--- src/rtl/con_sched_pkg.sv ---
// Shared types for the conv bus scheduler: FSM state encoding, layer configuration, index-width helper.
// Latency: n/a (types and constants only).
// Backpressure: n/a.
package con_sched_pkg;

    typedef enum logic [2:0] {
        IDLE,
        LOAD,
        COMPUTE,
        TURN_OUT,
        DRIVE,
        TURN_IN
    } sched_state_e;

    typedef struct packed {
        int unsigned fm_w;
        int unsigned fm_h;
        int unsigned nb_ch;
        int unsigned load_beats;
    } sched_cfg_t;

    localparam sched_cfg_t DEFAULT_CFG = '{fm_w: 128, fm_h: 128, nb_ch: 64, load_beats: 9};

    // An extent of 1 still needs a 1-bit index.
    function automatic int unsigned idx_w(input int unsigned extent);
        return (extent > 1) ? $clog2(extent) : 1;
    endfunction

endpackage

--- src/rtl/coord_counter.sv ---
// Nested output-coordinate counter (x innermost, ch outermost), wrapping at the configured extents.
// Latency: coordinates update on the clock edge after adv_i; last_point_o is combinational.
// Backpressure: none; advances exactly once per cycle with adv_i high.
module coord_counter
    import con_sched_pkg::*;
#(
    parameter int unsigned FM_W  = DEFAULT_CFG.fm_w,
    parameter int unsigned FM_H  = DEFAULT_CFG.fm_h,
    parameter int unsigned NB_CH = DEFAULT_CFG.nb_ch
)(
    input  logic                       clk,
    input  logic                       arst_n,
    input  logic                       clr_i,
    input  logic                       adv_i,
    output logic [idx_w(FM_W)-1:0]     x_o,
    output logic [idx_w(FM_H)-1:0]     y_o,
    output logic [idx_w(NB_CH)-1:0]    ch_o,
    output logic                       last_point_o
);

    localparam int unsigned XW = idx_w(FM_W);
    localparam int unsigned YW = idx_w(FM_H);
    localparam int unsigned CW = idx_w(NB_CH);
    localparam logic [XW-1:0] X_LAST  = XW'(FM_W - 1);
    localparam logic [YW-1:0] Y_LAST  = YW'(FM_H - 1);
    localparam logic [CW-1:0] CH_LAST = CW'(NB_CH - 1);

    logic [XW-1:0] x_q, x_d;
    logic [YW-1:0] y_q, y_d;
    logic [CW-1:0] ch_q, ch_d;
    logic          x_wrap, y_wrap, ch_wrap;

    assign x_wrap  = (x_q == X_LAST);
    assign y_wrap  = (y_q == Y_LAST);
    assign ch_wrap = (ch_q == CH_LAST);

    always_comb begin
        x_d  = x_q;
        y_d  = y_q;
        ch_d = ch_q;
        if (clr_i) begin
            x_d  = '0;
            y_d  = '0;
            ch_d = '0;
        end else if (adv_i) begin
            if (!x_wrap) begin
                x_d = x_q + XW'(1);
            end else begin
                x_d = '0;
                if (!y_wrap) begin
                    y_d = y_q + YW'(1);
                end else begin
                    y_d  = '0;
                    ch_d = ch_wrap ? '0 : ch_q + CW'(1);
                end
            end
        end
    end

    always_ff @(posedge clk or negedge arst_n) begin
        if (!arst_n) begin
            x_q  <= '0;
            y_q  <= '0;
            ch_q <= '0;
        end else begin
            x_q  <= x_d;
            y_q  <= y_d;
            ch_q <= ch_d;
        end
    end

    assign x_o          = x_q;
    assign y_o          = y_q;
    assign ch_o         = ch_q;
    assign last_point_o = x_wrap && y_wrap && ch_wrap;

endmodule

--- src/rtl/con_bus_sched.sv ---
// Conv layer sequencer owning the shared con bus: load beats, wait for MAC, drive one tagged result; CON_SCHED_PERF_EN adds perf counters.
// Latency: LOAD_BEATS + 4 cycles per output point minimum (COMPUTE, TURN_OUT, DRIVE, TURN_IN).
// Backpressure: con_valid low stalls LOAD indefinitely; mac_done low holds COMPUTE.
module con_bus_sched
    import con_sched_pkg::*;
#(
    parameter int unsigned FEATURE_MAP_WIDTH  = DEFAULT_CFG.fm_w,
    parameter int unsigned FEATURE_MAP_HEIGHT = DEFAULT_CFG.fm_h,
    parameter int unsigned OUTPUT_NB_CHANNELS = DEFAULT_CFG.nb_ch,
    parameter int unsigned LOAD_BEATS         = DEFAULT_CFG.load_beats
)(
    input  logic                                   clk,
    input  logic                                   arst_n,
    input  logic                                   start,
    output logic                                   running,
    input  logic                                   con_valid,
    output logic                                   con_ready,
    output logic                                   beat_fire,
    output logic [idx_w(LOAD_BEATS)-1:0]           beat_idx,
    output logic                                   mac_clear,
    input  logic                                   mac_done,
    output logic                                   dut_driving_cons,
    output logic                                   output_valid,
    output logic [idx_w(FEATURE_MAP_WIDTH)-1:0]    output_x,
    output logic [idx_w(FEATURE_MAP_HEIGHT)-1:0]   output_y,
    output logic [idx_w(OUTPUT_NB_CHANNELS)-1:0]   output_ch
`ifdef CON_SCHED_PERF_EN
    ,
    output logic [31:0]                            perf_in_beats,
    output logic [31:0]                            perf_stall_cycles
`endif
);

    localparam sched_cfg_t CFG = '{fm_w: FEATURE_MAP_WIDTH, fm_h: FEATURE_MAP_HEIGHT,
                                   nb_ch: OUTPUT_NB_CHANNELS, load_beats: LOAD_BEATS};
    localparam int unsigned BW = idx_w(CFG.load_beats);
    localparam int unsigned XW = idx_w(CFG.fm_w);
    localparam int unsigned YW = idx_w(CFG.fm_h);
    localparam int unsigned CW = idx_w(CFG.nb_ch);
    localparam logic [BW-1:0] LAST_BEAT = BW'(CFG.load_beats - 1);

    sched_state_e  state_q;
    logic [BW-1:0] beat_q;
    logic          running_q, drive_q, ovld_q;
    logic [XW-1:0] out_x_q, cur_x;
    logic [YW-1:0] out_y_q, cur_y;
    logic [CW-1:0] out_ch_q, cur_ch;
    logic          start_acc, last_point;

    assign start_acc = (state_q == IDLE) && start;
    assign con_ready = (state_q == LOAD);
    assign beat_fire = con_ready && con_valid;
    assign beat_idx  = beat_q;
    assign mac_clear = beat_fire && (beat_q == '0);

    coord_counter #(
        .FM_W  (CFG.fm_w),
        .FM_H  (CFG.fm_h),
        .NB_CH (CFG.nb_ch)
    ) u_coord (
        .clk          (clk),
        .arst_n       (arst_n),
        .clr_i        (start_acc),
        .adv_i        (state_q == TURN_IN),
        .x_o          (cur_x),
        .y_o          (cur_y),
        .ch_o         (cur_ch),
        .last_point_o (last_point)
    );

    // Bus ownership is registered so an async reset releases the bus immediately.
    always_ff @(posedge clk or negedge arst_n) begin
        if (!arst_n) begin
            state_q   <= IDLE;
            beat_q    <= '0;
            running_q <= 1'b0;
            drive_q   <= 1'b0;
            ovld_q    <= 1'b0;
            out_x_q   <= '0;
            out_y_q   <= '0;
            out_ch_q  <= '0;
        end else begin
            case (state_q)
                IDLE: begin
                    if (start) begin
                        state_q   <= LOAD;
                        running_q <= 1'b1;
                        beat_q    <= '0;
                    end
                end
                LOAD: begin
                    if (con_valid) begin
                        if (beat_q == LAST_BEAT) begin
                            beat_q  <= '0;
                            state_q <= COMPUTE;
                        end else begin
                            beat_q <= beat_q + BW'(1);
                        end
                    end
                end
                COMPUTE: begin
                    if (mac_done) begin
                        state_q <= TURN_OUT;
                        drive_q <= 1'b1;
                    end
                end
                TURN_OUT: begin
                    state_q  <= DRIVE;
                    ovld_q   <= 1'b1;
                    out_x_q  <= cur_x;
                    out_y_q  <= cur_y;
                    out_ch_q <= cur_ch;
                end
                DRIVE: begin
                    state_q <= TURN_IN;
                    drive_q <= 1'b0;
                    ovld_q  <= 1'b0;
                end
                TURN_IN: begin
                    if (last_point) begin
                        state_q   <= IDLE;
                        running_q <= 1'b0;
                    end else begin
                        state_q <= LOAD;
                    end
                end
                default: state_q <= IDLE;
            endcase
        end
    end

    assign running          = running_q;
    assign dut_driving_cons = drive_q;
    assign output_valid     = ovld_q;
    assign output_x         = out_x_q;
    assign output_y         = out_y_q;
    assign output_ch        = out_ch_q;

`ifdef CON_SCHED_PERF_EN
    logic [31:0] perf_in_q, perf_stall_q;
    logic        stall;

    assign stall = ((state_q == LOAD) && !con_valid) || ((state_q == COMPUTE) && !mac_done);

    always_ff @(posedge clk or negedge arst_n) begin
        if (!arst_n) begin
            perf_in_q    <= '0;
            perf_stall_q <= '0;
        end else if (start_acc) begin
            perf_in_q    <= '0;
            perf_stall_q <= '0;
        end else begin
            if (beat_fire && (perf_in_q != '1)) begin
                perf_in_q <= perf_in_q + 32'd1;
            end
            if (stall && (perf_stall_q != '1)) begin
                perf_stall_q <= perf_stall_q + 32'd1;
            end
        end
    end

    assign perf_in_beats     = perf_in_q;
    assign perf_stall_cycles = perf_stall_q;
`endif

endmodule

--- config.mk ---
export PLATFORM = asap7
export DESIGN_NAME = con_bus_sched
export DESIGN_NICKNAME = d
export VERILOG_FILES = /design/src/rtl/con_sched_pkg.sv /design/src/rtl/coord_counter.sv /design/src/rtl/con_bus_sched.sv
export SDC_FILE = /design/constraint.sdc
export NUM_CORES = 1
export LEC_CHECK = 0
export BUFFER_PORTS_ARGS = -buffer_cell BUFx3_ASAP7_75t_R
export CAP_MARGIN = 20
export CORE_MARGIN = 2
export CORE_UTILIZATION = 50
export CORNER = TC
export DETAILED_ROUTE_END_ITERATION = 12
export PLACE_DENSITY = 0.78
export SYNTH_ARGS = -nofsm -noshare
export SYNTH_HDL_FRONTEND = slang
export SYNTH_SLANG_ARGS = --single-unit
export TNS_END_PERCENT = 100
--- constraint.sdc ---
# times in ps, capacitances in fF
create_clock -name clk -period 460 [get_ports clk]
set_input_delay 138 -clock clk [delete_from_list [all_inputs] [get_ports clk]]
set_output_delay 138 -clock clk [all_outputs]
set_load 5 [all_outputs]
== Word level (Yosys, flattened, before mapping) ==
Cells that the tools add are included.

* Bits in registers: 50
* Bits of input ports: 5
* Output and inout bits: 30

* Add/sub/neg operators: 4
* Equality and inequality tests: 14
* Mux-type cells: 28
* Reduce and logical (&&, ||, !) cells: 20

{| class="wikitable"
|+ Operator list
! operator !! number
|-
| $mux 7 || 7
|-
| $mux 6 || 5
|-
| $pmux 3 s6 || 1
|-
| $add 7x1->7 const B || 2
|-
| $eq 7x7->1 const B || 2
|-
| $reduce_bool 2->1 || 7
|-
| $mux 3 || 4
|-
| $mux 4 || 3
|-
| $reduce_and 3->1 || 3
|-
| $ne 2x2->1 const B || 4
|-
| $pmux 4 s2 || 1
|-
| $add 6x1->6 const B || 1
|-
| $eq 3x2->1 const B || 2
|-
| $eq 3x3->1 const B || 2
|-
| $eq 6x6->1 const B || 1
|-
| $pmux 1 s2 || 3
|-
| $logic_and 1x1->1 || 5
|-
| $add 4x1->4 const B || 1
|-
| $eq 4x4->1 const B || 1
|-
| $logic_not 4->1 || 1
|-
| $mux 1 || 4
|-
| $reduce_and 2->1 || 2
|-
| $reduce_and 4->1 || 1
|-
| $eq 3x1->1 const B || 1
|-
| 2 further kinds || 2
|}

== Depth between registers and ports, before layout ==
Gate-level depths: netlist of run 1.

* Word-level depth: 6
* Gate-level depth with buffers: 7

== Modules after synthesis ==
A second synthesis of run 1 with hierarchy kept.

* Cell total of the unflattened synthesis: 273
* Area total of the unflattened synthesis: 39.526 um^2

{| class="wikitable"
|+ Modules (own cells, without submodules)
! module !! times used !! cells an instance !! area an instance (um^2)
|-
| con_bus_sched || 1 || 152 || 22.555
|-
| coord_counter || 1 || 121 || 16.971
|}

== Worst setup path after synthesis of run 1 ==
Ideal clock, no wire load.

* Path type: input port to output port
* Start: input port con_valid
* End: output port mac_clear
* Data arrival time: 268.5 ps
* Required time: 322.0 ps
* Path slack: 53.5 ps
* Stages: 4
* Buffers on the path: 0
* Cell sequence: INVx1 OR3x1 INVx1 AND3x1

* Longest elaborated chain between the ends: 2

{| class="wikitable"
|+ RTL lines
! item !! line !! RTL
|-
| from (decl) || con_bus_sched.sv:16 || <nowiki>input logic con_valid,</nowiki>
|-
| $logic_and 1x1->1 || con_bus_sched.sv:52 || <nowiki>assign beat_fire = con_ready && con_valid;</nowiki>
|-
| named net beat_fire || con_bus_sched.sv:18 || <nowiki>output logic beat_fire,</nowiki>
|-
| $logic_and 1x1->1 || con_bus_sched.sv:54 || <nowiki>assign mac_clear = beat_fire && (beat_q == '0);</nowiki>
|-
| to (decl) || con_bus_sched.sv:20 || <nowiki>output logic mac_clear,</nowiki>
|}

The timed path passes the listed nets, and every way through them passes these cells.

== Worst setup path in the final report of run 1 ==
* Start: register state_q[1]
* End: output port mac_clear

* Longest elaborated chain between the ends: 3

{| class="wikitable"
|+ RTL lines
! item !! line !! RTL
|-
| from (decl) || con_bus_sched.sv:42 || <nowiki>sched_state_e state_q;</nowiki>
|-
| from (signal assigned) || con_bus_sched.sv:74 || <nowiki>state_q <= IDLE;</nowiki>
|-
| from (signal assigned) || con_bus_sched.sv:86 || <nowiki>state_q <= LOAD;</nowiki>
|-
| from (signal assigned) || con_bus_sched.sv:95 || <nowiki>state_q <= COMPUTE;</nowiki>
|-
| $eq 3x1->1 || con_bus_sched.sv:51 || <nowiki>assign con_ready = (state_q == LOAD);</nowiki>
|-
| $logic_and 1x1->1 || con_bus_sched.sv:52 ||
|-
| $logic_and 1x1->1 || con_bus_sched.sv:54 ||
|}

Every way passes these cells.

==> metrics.md, run 1 <==
| Metric | Value |
|---|---|
| Post-DP HPWL | `between 400 and 500 µm` |
| Pins Over Slew Limit | `0` |
| Core Region | `between 70 and 80 µm²` |
| Final worst slack | `23.2 ps` |
| First-pass GRT wire length | `approximately 1100 µm` |
| PD cells | `about 12000 mW/mm²` |
| Top sig layer | `M5` |
| Sequential share of the synthesized area | `between 40% and 50%` |
| XOR/XNOR Fraction of Synth Area | `about 1.2%` |
| M4 wire length | `about 57 µm` |
| Flops & latches, synth | `50` |
| Clk buf depth | `2` |
| Top post-synthesis cells by area | `DFFASRHQNx1 49%, OA21x2 7.6%, NAND2x1 6.1%, INVx1 4.5%, OAI21x1 3.9%` |
| Post-CTS sizing | `0` |
| Compound-Gate Fraction of Synth Area | `between 15 and 20%` |
| Fin crit period | `roughly 440 ps` |
| Avg WL per Cell | `about 1.6 µm` |
| Post-synthesis adder-cell area fraction | `0%` |
| Final nets | `roughly 350` |
| Largest family of logic cells by synthesized area | `simple AND/OR/NAND/NOR gates` |
| DR iter-0 viols | `65` |
| Post-Layout Cell Count | `between 400 and 500` |
| FP Rows | `32` |
| Slowest-stage cell, CP | `DFFASRHQNx1` |
| Fin util | `between 60% and 70%` |
| Synthesized area | `about 39 µm²` |
| Data required, critical path | `between 300 and 400 ps` |
| Crit-path cells | `NAND2x1 -> OR3x1 -> INVx1 -> AND3x1 -> BUFx3` |
| Die area | `approximately 160 µm²` |
| Final setup viols | `0` |
| Synth cell types | `33` |
| Simple-gate area share of the yosys netlist | `between 20% and 30%` |
| CP Launch Type | `flop` |
| Pin count of the biggest net entering global routing | `51` |
| Final period utilization | `about 95%` |
| Via count | `roughly 2600` |
| PortBufs | `34` |
| # DRC | `0` |
| Area share of the largest cell type after synthesis | `48.6%` |
| Clock sink count | `50` |
| Inserted Clock Buffers | `5` |
| Wl on M2 | `between 200 and 300 µm` |
| Share of cells above drive strength 1 | `29.4%` |
| Setup Crit Path Kind | `flop to output pin` |
| Final setup TNS | `0 ps` |
| CTS hold repair buffers | `0` |
| Outcome | `complete, no violations` |
| Worst slew pin tran | `162 ps` |
| CTS Root Cell | `BUFx2` |
| # IOs | `35` |
| Die Span Y | `12.8 µm` |
| Number of global-route vias before repair | `about 2200` |
| Routability Congestion | `0.556` |
| Overall Global Routing Usage | `approximately 5%` |
| HP Class | `flop to flop` |
| Dpl ws | `about 44 ps` |
| CTS H-tree lvls | `2` |
| Fmax | `2290 MHz` |
| Reg clk slew, reported paths | `around 46 ps` |
| N_diodes | `0` |
| Layout overhead on the synthesized area | `16.8%` |
| Worst Path Arrival | `about 300 ps` |
| RSZ-0062 raised after global routing | `no` |
| Leak | `a little over 30 nW` |
| CP peak stage delay | `slightly below 90 ps` |
| CTS tree | `done` |
| Setup Fix Bufs, Post-CTS | `0` |
| Crit-path max FO | `7` |
| Warnings from Yosys | `1` |
| Critical path capture point type | `output pin` |
| Clock Latency Late Sink | `between 50 and 60 ps` |
| Clock skew | `approximately 6.6 ps` |
| Placed Cells | `between 300 and 400` |
| Post-route ant nets | `0` |
| Syn Area/Cell | `roughly 0.15 µm²` |
| DRT Pass-1 Iters | `3` |
| Final hold violations | `0` |
| Max Cap Viol | `0` |
| WL M3 | `roughly 320 µm` |
| Cell taking the most area after synthesis | `DFFASRHQNx1` |
| Final WL | `661 µm` |
| Die width | `roughly 13 µm` |
| Vias per cell | `between 6 and 7` |
| Initial Utilization | `about half` |
| Congestion Overflow GR | `0` |
| Worst vdd ir | `roughly 3.0 mV` |
| Headroom to the max-slew limit | `49.5%` |
| Gate Count Post-Synth | `268` |
==> cells in the mapped netlist, drive strengths merged <==
master      n
AND2        8
XOR2        1
AOI211      3
OR4         7
OR3        15
AND3       15
AOI21       1
AO211       2
DFFASRHQN  50
INV        40
OR2         6
AO22        2
OA21       29
XNOR2       2
BUF        18
NAND2      27
AND4        4
AO21        5
AND5        3
OR5         5
NOR2        3
OAI21      13
AO31        1
TIEHI       1
OA211       2
NOR3        3
OA31        2
==> registers in the layout (all words and copies together) (netlist names) <==
register / count
u_coord.y_o: 7
u_coord.ch_o: 6
output_x: 7
dut_driving_cons: 1
running: 1
beat_idx: 4
state_q: 3
output_y: 7
u_coord.x_o: 7
output_valid: 1
output_ch: 6
==> stage by stage <==
step | power [mW] | hold slack [ps] | area [µm²]
2_1_floorplan | 0.409 | 54.8 | 41.1
3_3_place_gp | 0.479 | 55.9 | 44.7
3_5_place_dp | 0.483 | 56.7 | 44.7
4_1_cts | 0.546 | 54.1 | 45.5
5_1_grt | 0.563 | 57.6 | 45.6
6_report | 0.542 | 54.3 | 45.6
==> layout by cell type (no fill, tap or decap), types with 3 or more instances in the layout <==
cell | synthesis | final
NOR2x1 | 3 | 3
AND5x1 | 3 | 3
OR3x1 | 15 | 15
AND2x2 | 8 | 8
AND3x1 | 14 | 14
AO21x1 | 5 | 5
INVx1 | 40 | 40
NOR3x1 | 3 | 3
NAND2x1 | 27 | 27
BUFx2 | 13 | 5
OR4x1 | 6 | 6
OR2x2 | 5 | 5
OR5x1 | 4 | 4
AND4x1 | 4 | 4
AOI211x1 | 3 | 3
OAI21x1 | 13 | 13
TIEHIx1 | 1 | 50
OA21x2 | 29 | 29
DFFASRHQNx1 | 50 | 50
BUFx3 | 3 | 36
==> logic make-up after synthesis <==
family / after synthesis
AOI/OAI and AO/OA: 60
xor gates and xnor gates: 3
buffers and inverters: 58
DFF: 50
other: 1
and+or+nand+nor: 96
==> final cells by class <==
| cell class | instances | area (µm²) |
|---|---|---|
| timing repair buffer | 37 | 3.30 |
| inverter | 40 | 1.75 |
| multi-input combinational | 159 | 16.8 |
| sequential | 50 | 19.0 |
| clock buffer | 6 | 0.569 |
| tap | 64 | 1.87 |
| fill | 411 | 30.0 |
| clock inverter | 2 | 0.190 |
| tie | 50 | 2.19 |
==> critical path, delay by kind of cell (launching register included) <==
kind / cells / cell delay, ps
simple gates: 3 / 104
flops: 1 / 86
buf+inv: 2 / 48
==> path summary, 6_finish.rpt <==
kind,startpoint,to,cells after the start,slack (ps)
setup / recovery,state_q[1],mac_clear,5,23
max in group asynchronous,arst_n,output_x[3],1,329
setup reg to reg,state_q[0],output_y[4],4,112
min in group asynchronous,arst_n,output_ch[0],1,93
hold / removal,dut_driving_cons,dut_driving_cons,1,54
hold reg to reg,dut_driving_cons,dut_driving_cons,1,54
==> report_power, final <==
group          internal [mW]  switching, mW
Combinational          0.129          0.165
Sequential             0.159         0.0240
Clock                 0.0228         0.0427
==> routing by layer <==
layer  track usage, %  vias to the layer above
M1                  -                      995
M2               11.4                     1439
M3               9.60                      105
M4               2.10                       18
M5               1.31                        0
M6                  0                        0
M7                  0                        -
Note: power is estimated with default switching activity, not from simulation.
==> run 2: changes to the inputs <==
Clock period 460 ps to 510 ps, I/O delays scaled along.
==> metrics.md, run 2 (same netlist as run 1, synthesis figures left out) <==
| Metric | Value |
|---|---|
| PortBufs | `34` |
| Post-route ant nets | `0` |
| Data required, critical path | `approximately 360 ps` |
| Sequential power share | `between 30% and 40%` |
| Outcome | `complete, no violations` |
| FF-to-FF setup slack | `between 100 and 150 ps` |
| CP endpoint | `mac_clear` |
| Worst Setup SP | `state_q[2]` |
| Top sig layer | `M5` |
| Wl on M2 | `249 µm` |
| DR iter-0 viols | `64` |
| FP Rows | `32` |
| Vias per cell | `6.17` |
| Final setup TNS | `0 ps` |
| Worst vdd ir | `roughly 2.6 mV` |
| CTS Root Cell | `BUFx2` |
| Inserted Clock Buffers | `5` |
| DRT Pass-1 Iters | `2` |
| Die width | `roughly 13 µm` |
| Congestion Overflow GR | `0` |
| Clock skew | `roughly 5.8 ps` |
| WL M3 | `306 µm` |
| Cells on worst reg2reg path | `4` |
| Share of cells above drive strength 1 | `~29%` |
| RSZ-0062 raised after global routing | `no` |
| HP Class | `flop to flop` |
| PD cells | `10600 mW/mm²` |
| Final WL | `between 600 and 700 µm` |
| Leak | `30.0 nW` |
| Worst slew pin tran | `165 ps` |
| Post-DP HPWL | `approximately 470 µm` |
| Number of global-route vias before repair | `about 2300` |
| Fmax | `approximately 2100 MHz` |
| CP Launch Type | `flop` |
| Via count | `roughly 2500` |
| Pwr Total | `between 0.4 and 0.5 mW` |
| Headroom to the max-slew limit | `just under 50%` |
| Initial Utilization | `51.6%` |
| Final setup viols | `0` |
| Reg clk slew, reported paths | `about 46 ps` |
| # IOs | `35` |
| Clock sink count | `50` |
| Post-CTS sizing | `0` |
| Core Region | `around 76 µm²` |
| Clk pwr share | `between 10% and 20%` |
| Layout overhead on the synthesized area | `15.8%` |
| Commonest cells after routing, fill and taps aside | `50 x DFFASRHQNx1, 50 x TIEHIx1, 40 x INVx1` |
| Die Span Y | `~13 µm` |
| Clock Latency Late Sink | `58 ps` |
| # DRC | `0` |
| Pin count of the biggest net entering global routing | `51` |
| Routability Congestion | `0.558` |
| Reg2reg start | `state_q[0]` |
| Fin crit period | `approximately 470 ps` |
| Critical path capture point type | `output pin` |
| Pins Over Slew Limit | `0` |
| Comb power frac | `54.6%` |
| First-pass GRT wire length | `around 1100 µm` |
| Clk buf depth | `2` |
| Setup Fix Bufs, Post-CTS | `0` |
| Placed Instance Area | `~45 µm²` |
| Int Pwr | `~0.27 mW` |
| Sw Share | `between 40% and 50%` |
| Overall Global Routing Usage | `4.95%` |
| Final nets | `between 300 and 400` |
| M4 wire length | `roughly 68 µm` |
| Worst Path Arrival | `approximately 310 ps` |
| Avg WL per Cell | `1.57 µm` |
| Final period utilization | `just over 90%` |
| Setup Crit Path Kind | `flop to output pin` |
| Post-route cell area | `approximately 45 µm²` |
| Sw power | `roughly 0.21 mW` |
| Die area | `between 150 and 200 µm²` |
| CTS tree | `done` |
| R2R Path End | `output_ch[4]` |
| CTS H-tree lvls | `2` |
| CTS hold repair buffers | `0` |
| N_diodes | `0` |
| Crit-path max FO | `10` |
| Max Cap Viol | `0` |
| Final hold violations | `0` |
==> run 2: cell count changes in the layout (fill, tap and decap cells not counted) <==
cell | previous run | this run
BUFx10 | 1 | 0
INVx3 | 0 | 2
BUFx6f | 1 | 0
BUFx3 | 36 | 35
INVx4 | 1 | 0
==> run 2: per-layer routing <==
layer,vias up,global-route usage [%]
M7,-,0
M6,0,0
M5,0,1.16
M4,19,2.46
M3,120,9.25
M2,1374,11.4
M1,991,-
==> run 2: final cells by class <==
| class | instances | area [µm²] |
|---|---|---|
| clock inverters | 3 | 0.248 |
| fillers | 430 | 30.4 |
| clock buffers | 5 | 0.365 |
| flip-flops and latches | 50 | 19.0 |
| well taps | 64 | 1.87 |
| repair buffers | 35 | 3.06 |
| tie cells | 50 | 2.19 |
| multi-input cells | 159 | 16.8 |
| inverters | 40 | 1.75 |
==> run 2: critical path, cell delays in order (launching register included) <==
cell and delay (ps):
DFFASRHQNx1 95, NAND2x1 38, OR3x1 43, INVx1 23, AND3x1 29, BUFx3 24
==> run 2: how the worst min path moves through the flow <==
| stage | cells past startpoint | slack, ps | startpoint | endpoint |
|---|---|---|---|---|
| finish | 1 | 54 | dut_driving_cons | dut_driving_cons |
| global route | 1 | 56 | dut_driving_cons | dut_driving_cons |
| floorplan | 1 | 55 | dut_driving_cons | dut_driving_cons |
| global placement | 1 | 56 | dut_driving_cons | dut_driving_cons |
| detailed placement | 1 | 57 | dut_driving_cons | dut_driving_cons |
| CTS | 1 | 54 | dut_driving_cons | dut_driving_cons |
==> run 2: power by group through the flow <==
stage / Sequential, mW / Clock [mW] / Combinational (mW)
global route: 0.167 / 0.0561 / 0.274
detailed placement: 0.169 / 0 / 0.263
global placement: 0.169 / 0 / 0.262
CTS: 0.165 / 0.0524 / 0.264
floorplan: 0.163 / 0 / 0.207
finish: 0.165 / 0.0518 / 0.261
==> run 2: stage by stage <==
| stage | cells | util, % | hold slack [ps] | setup WS [ps] |
|---|---|---|---|---|
| 6_report | 406 | 59.8 | 53.9 | 43.6 |
| 5_1_grt | 406 | 59.8 | 55.6 | 30.8 |
| 4_1_cts | 406 | 59.8 | 54.5 | 41.7 |
| 3_5_place_dp | 398 | 59.0 | 56.6 | 65.9 |
| 3_3_place_gp | 398 | 59.0 | 56.0 | 67.3 |
| 2_1_floorplan | 317 | - | 54.8 | 73.5 |
==> run 3: changes to the inputs <==
Clock period 510 ps to 530 ps, I/O delays scaled along.
==> metrics.md, run 3 (same netlist as run 1, synthesis figures left out) <==
| Metric | Value |
|---|---|
| Outcome | `complete, no violations` |
| Worst slew pin tran | `~170 ps` |
| PortBufs | `34` |
| PD cells | `~10000 mW/mm²` |
| Die width | `approximately 13 µm` |
| FP Rows | `32` |
| Overall Global Routing Usage | `roughly 4.8%` |
| Hold path depth | `1` |
| Final hold violations | `0` |
| Clock sink count | `50` |
| Inserted Clock Buffers | `5` |
| Critical path capture point type | `output pin` |
| First-pass GRT wire length | `approximately 1100 µm` |
| CTS tree | `done` |
| Post-CTS sizing | `0` |
| Layout overhead on the synthesized area | `16.4%` |
| DR iter-0 viols | `57` |
| Avg WL per Cell | `between 1.5 and 2 µm` |
| Final setup viols | `0` |
| Initial Utilization | `approximately 52%` |
| Cells on worst reg2reg path | `4` |
| Clk buf depth | `2` |
| Die area | `around 160 µm²` |
| CP Launch Type | `flop` |
| Max Cap Viol | `0` |
| Clock Latency Late Sink | `about 58 ps` |
| R2R Path End | `output_y[4]` |
| Setup Crit Path Kind | `flop to output pin` |
| Reg2reg start | `state_q[0]` |
| Die Span Y | `around 13 µm` |
| Headroom to the max-slew limit | `about half` |
| Post-route ant nets | `0` |
| Routability Congestion | `0.555` |
| Fin crit period | `~470 ps` |
| Leak | `between 30 and 40 nW` |
| Data required, critical path | `371 ps` |
| Vias per cell | `6.34` |
| Post-route cell area | `around 45 µm²` |
| CTS H-tree lvls | `2` |
| Congestion Overflow GR | `0` |
| Register Area | `around 19 µm²` |
| Multi-input gate area | `~17 µm²` |
| HP Class | `flop to flop` |
| # IOs | `35` |
| Clock skew | `~6.8 ps` |
| RSZ-0062 raised after global routing | `no` |
| Fmax | `roughly 2100 MHz` |
| Pins Over Slew Limit | `0` |
| Final nets | `around 350` |
| CTS Root Cell | `BUFx2` |
| Worst hold start | `dut_driving_cons` |
| Share of cells above drive strength 1 | `a little under 30%` |
| Worst vdd ir | `2.72 mV` |
| Via count | `between 2000 and 3000` |
| Crit-path max FO | `10` |
| Pin count of the biggest net entering global routing | `just over 50` |
| N_diodes | `0` |
| Setup Fix Bufs, Post-CTS | `0` |
| DRT Pass-1 Iters | `2` |
| # DRC | `0` |
| Post-DP HPWL | `approximately 470 µm` |
| Worst Path Arrival | `approximately 310 ps` |
| Hold EP | `dut_driving_cons` |
| Reg clk slew, reported paths | `46 ps` |
| FF-to-FF setup slack | `164 ps` |
| Commonest cells after routing, fill and taps aside | `50 x DFFASRHQNx1, 50 x TIEHIx1, 40 x INVx1` |
| Final setup TNS | `0 ps` |
| Number of global-route vias before repair | `roughly 2200` |
| Final WL | `between 600 and 700 µm` |
| Core Region | `75.6 µm²` |
| Final period utilization | `between 80% and 90%` |
| FILL cells | `approximately 410` |
| Placed Instance Area | `44.6 µm²` |
| CTS hold repair buffers | `0` |
-- run 3: worst max path at each step --
stage               startpoint   endpoint
CTS                 state_q[2]  mac_clear
finish              state_q[2]  mac_clear
global placement     con_valid  mac_clear
floorplan            con_valid  mac_clear
global route        state_q[2]  mac_clear
detailed placement   con_valid  mac_clear
-- run 3: layout make-up --
type	count	share of cell area [%]
Clock inverter	1	0.193
Multi-Input combinational cell	159	36.9
Tie cell	50	4.82
Inverter	40	3.85
Sequential cell	50	41.7
Tap cell	64	4.11
Clock buffer	7	1.64
Timing Repair Buffer	35	6.74
-- run 3: power by group --
part	internal (mW)	leakage (nW)	switching (mW)
clock	0.0248	0.989	0.0354
combinational	0.110	21.3	0.141
sequential	0.138	8.04	0.0210
-- run 3: critical path, cell delays in order, from the launching register on --
cell	delay [ps]
DFFASRHQNx1	94
NAND2x1	38
OR3x1	43
INVx1	25
AND3x1	30
BUFx3	24
-- run 3: stage by stage --
stage / power [mW] / worst slack, ps / cells / util, % / hold WS, ps
after floorplan: 0.355 / 81.5 / 317 / - / 54.8
after global placement: 0.414 / 75.2 / 398 / 59.0 / 56.0
after detailed placement: 0.417 / 73.0 / 398 / 59.0 / 56.8
after CTS: 0.475 / 56.2 / 406 / 60.1 / 54.7
after global routing: 0.490 / 44.2 / 406 / 60.1 / 56.6
final: 0.470 / 57.3 / 406 / 60.1 / 54.7
-- run 3: per-layer routing --
| metal | part of all wire (%) | routed length (µm) | global-route usage (%) |
|---|---|---|---|
| M2 | 39 | 247 | 11.1 |
| M3 | 49 | 310 | 9.03 |
| M4 | 9.9 | 63 | 2.13 |
| M5 | 1.9 | 12 | 0.966 |
| M6 | 0 | 0 | 0 |
| M7 | 0 | 0 | 0 |
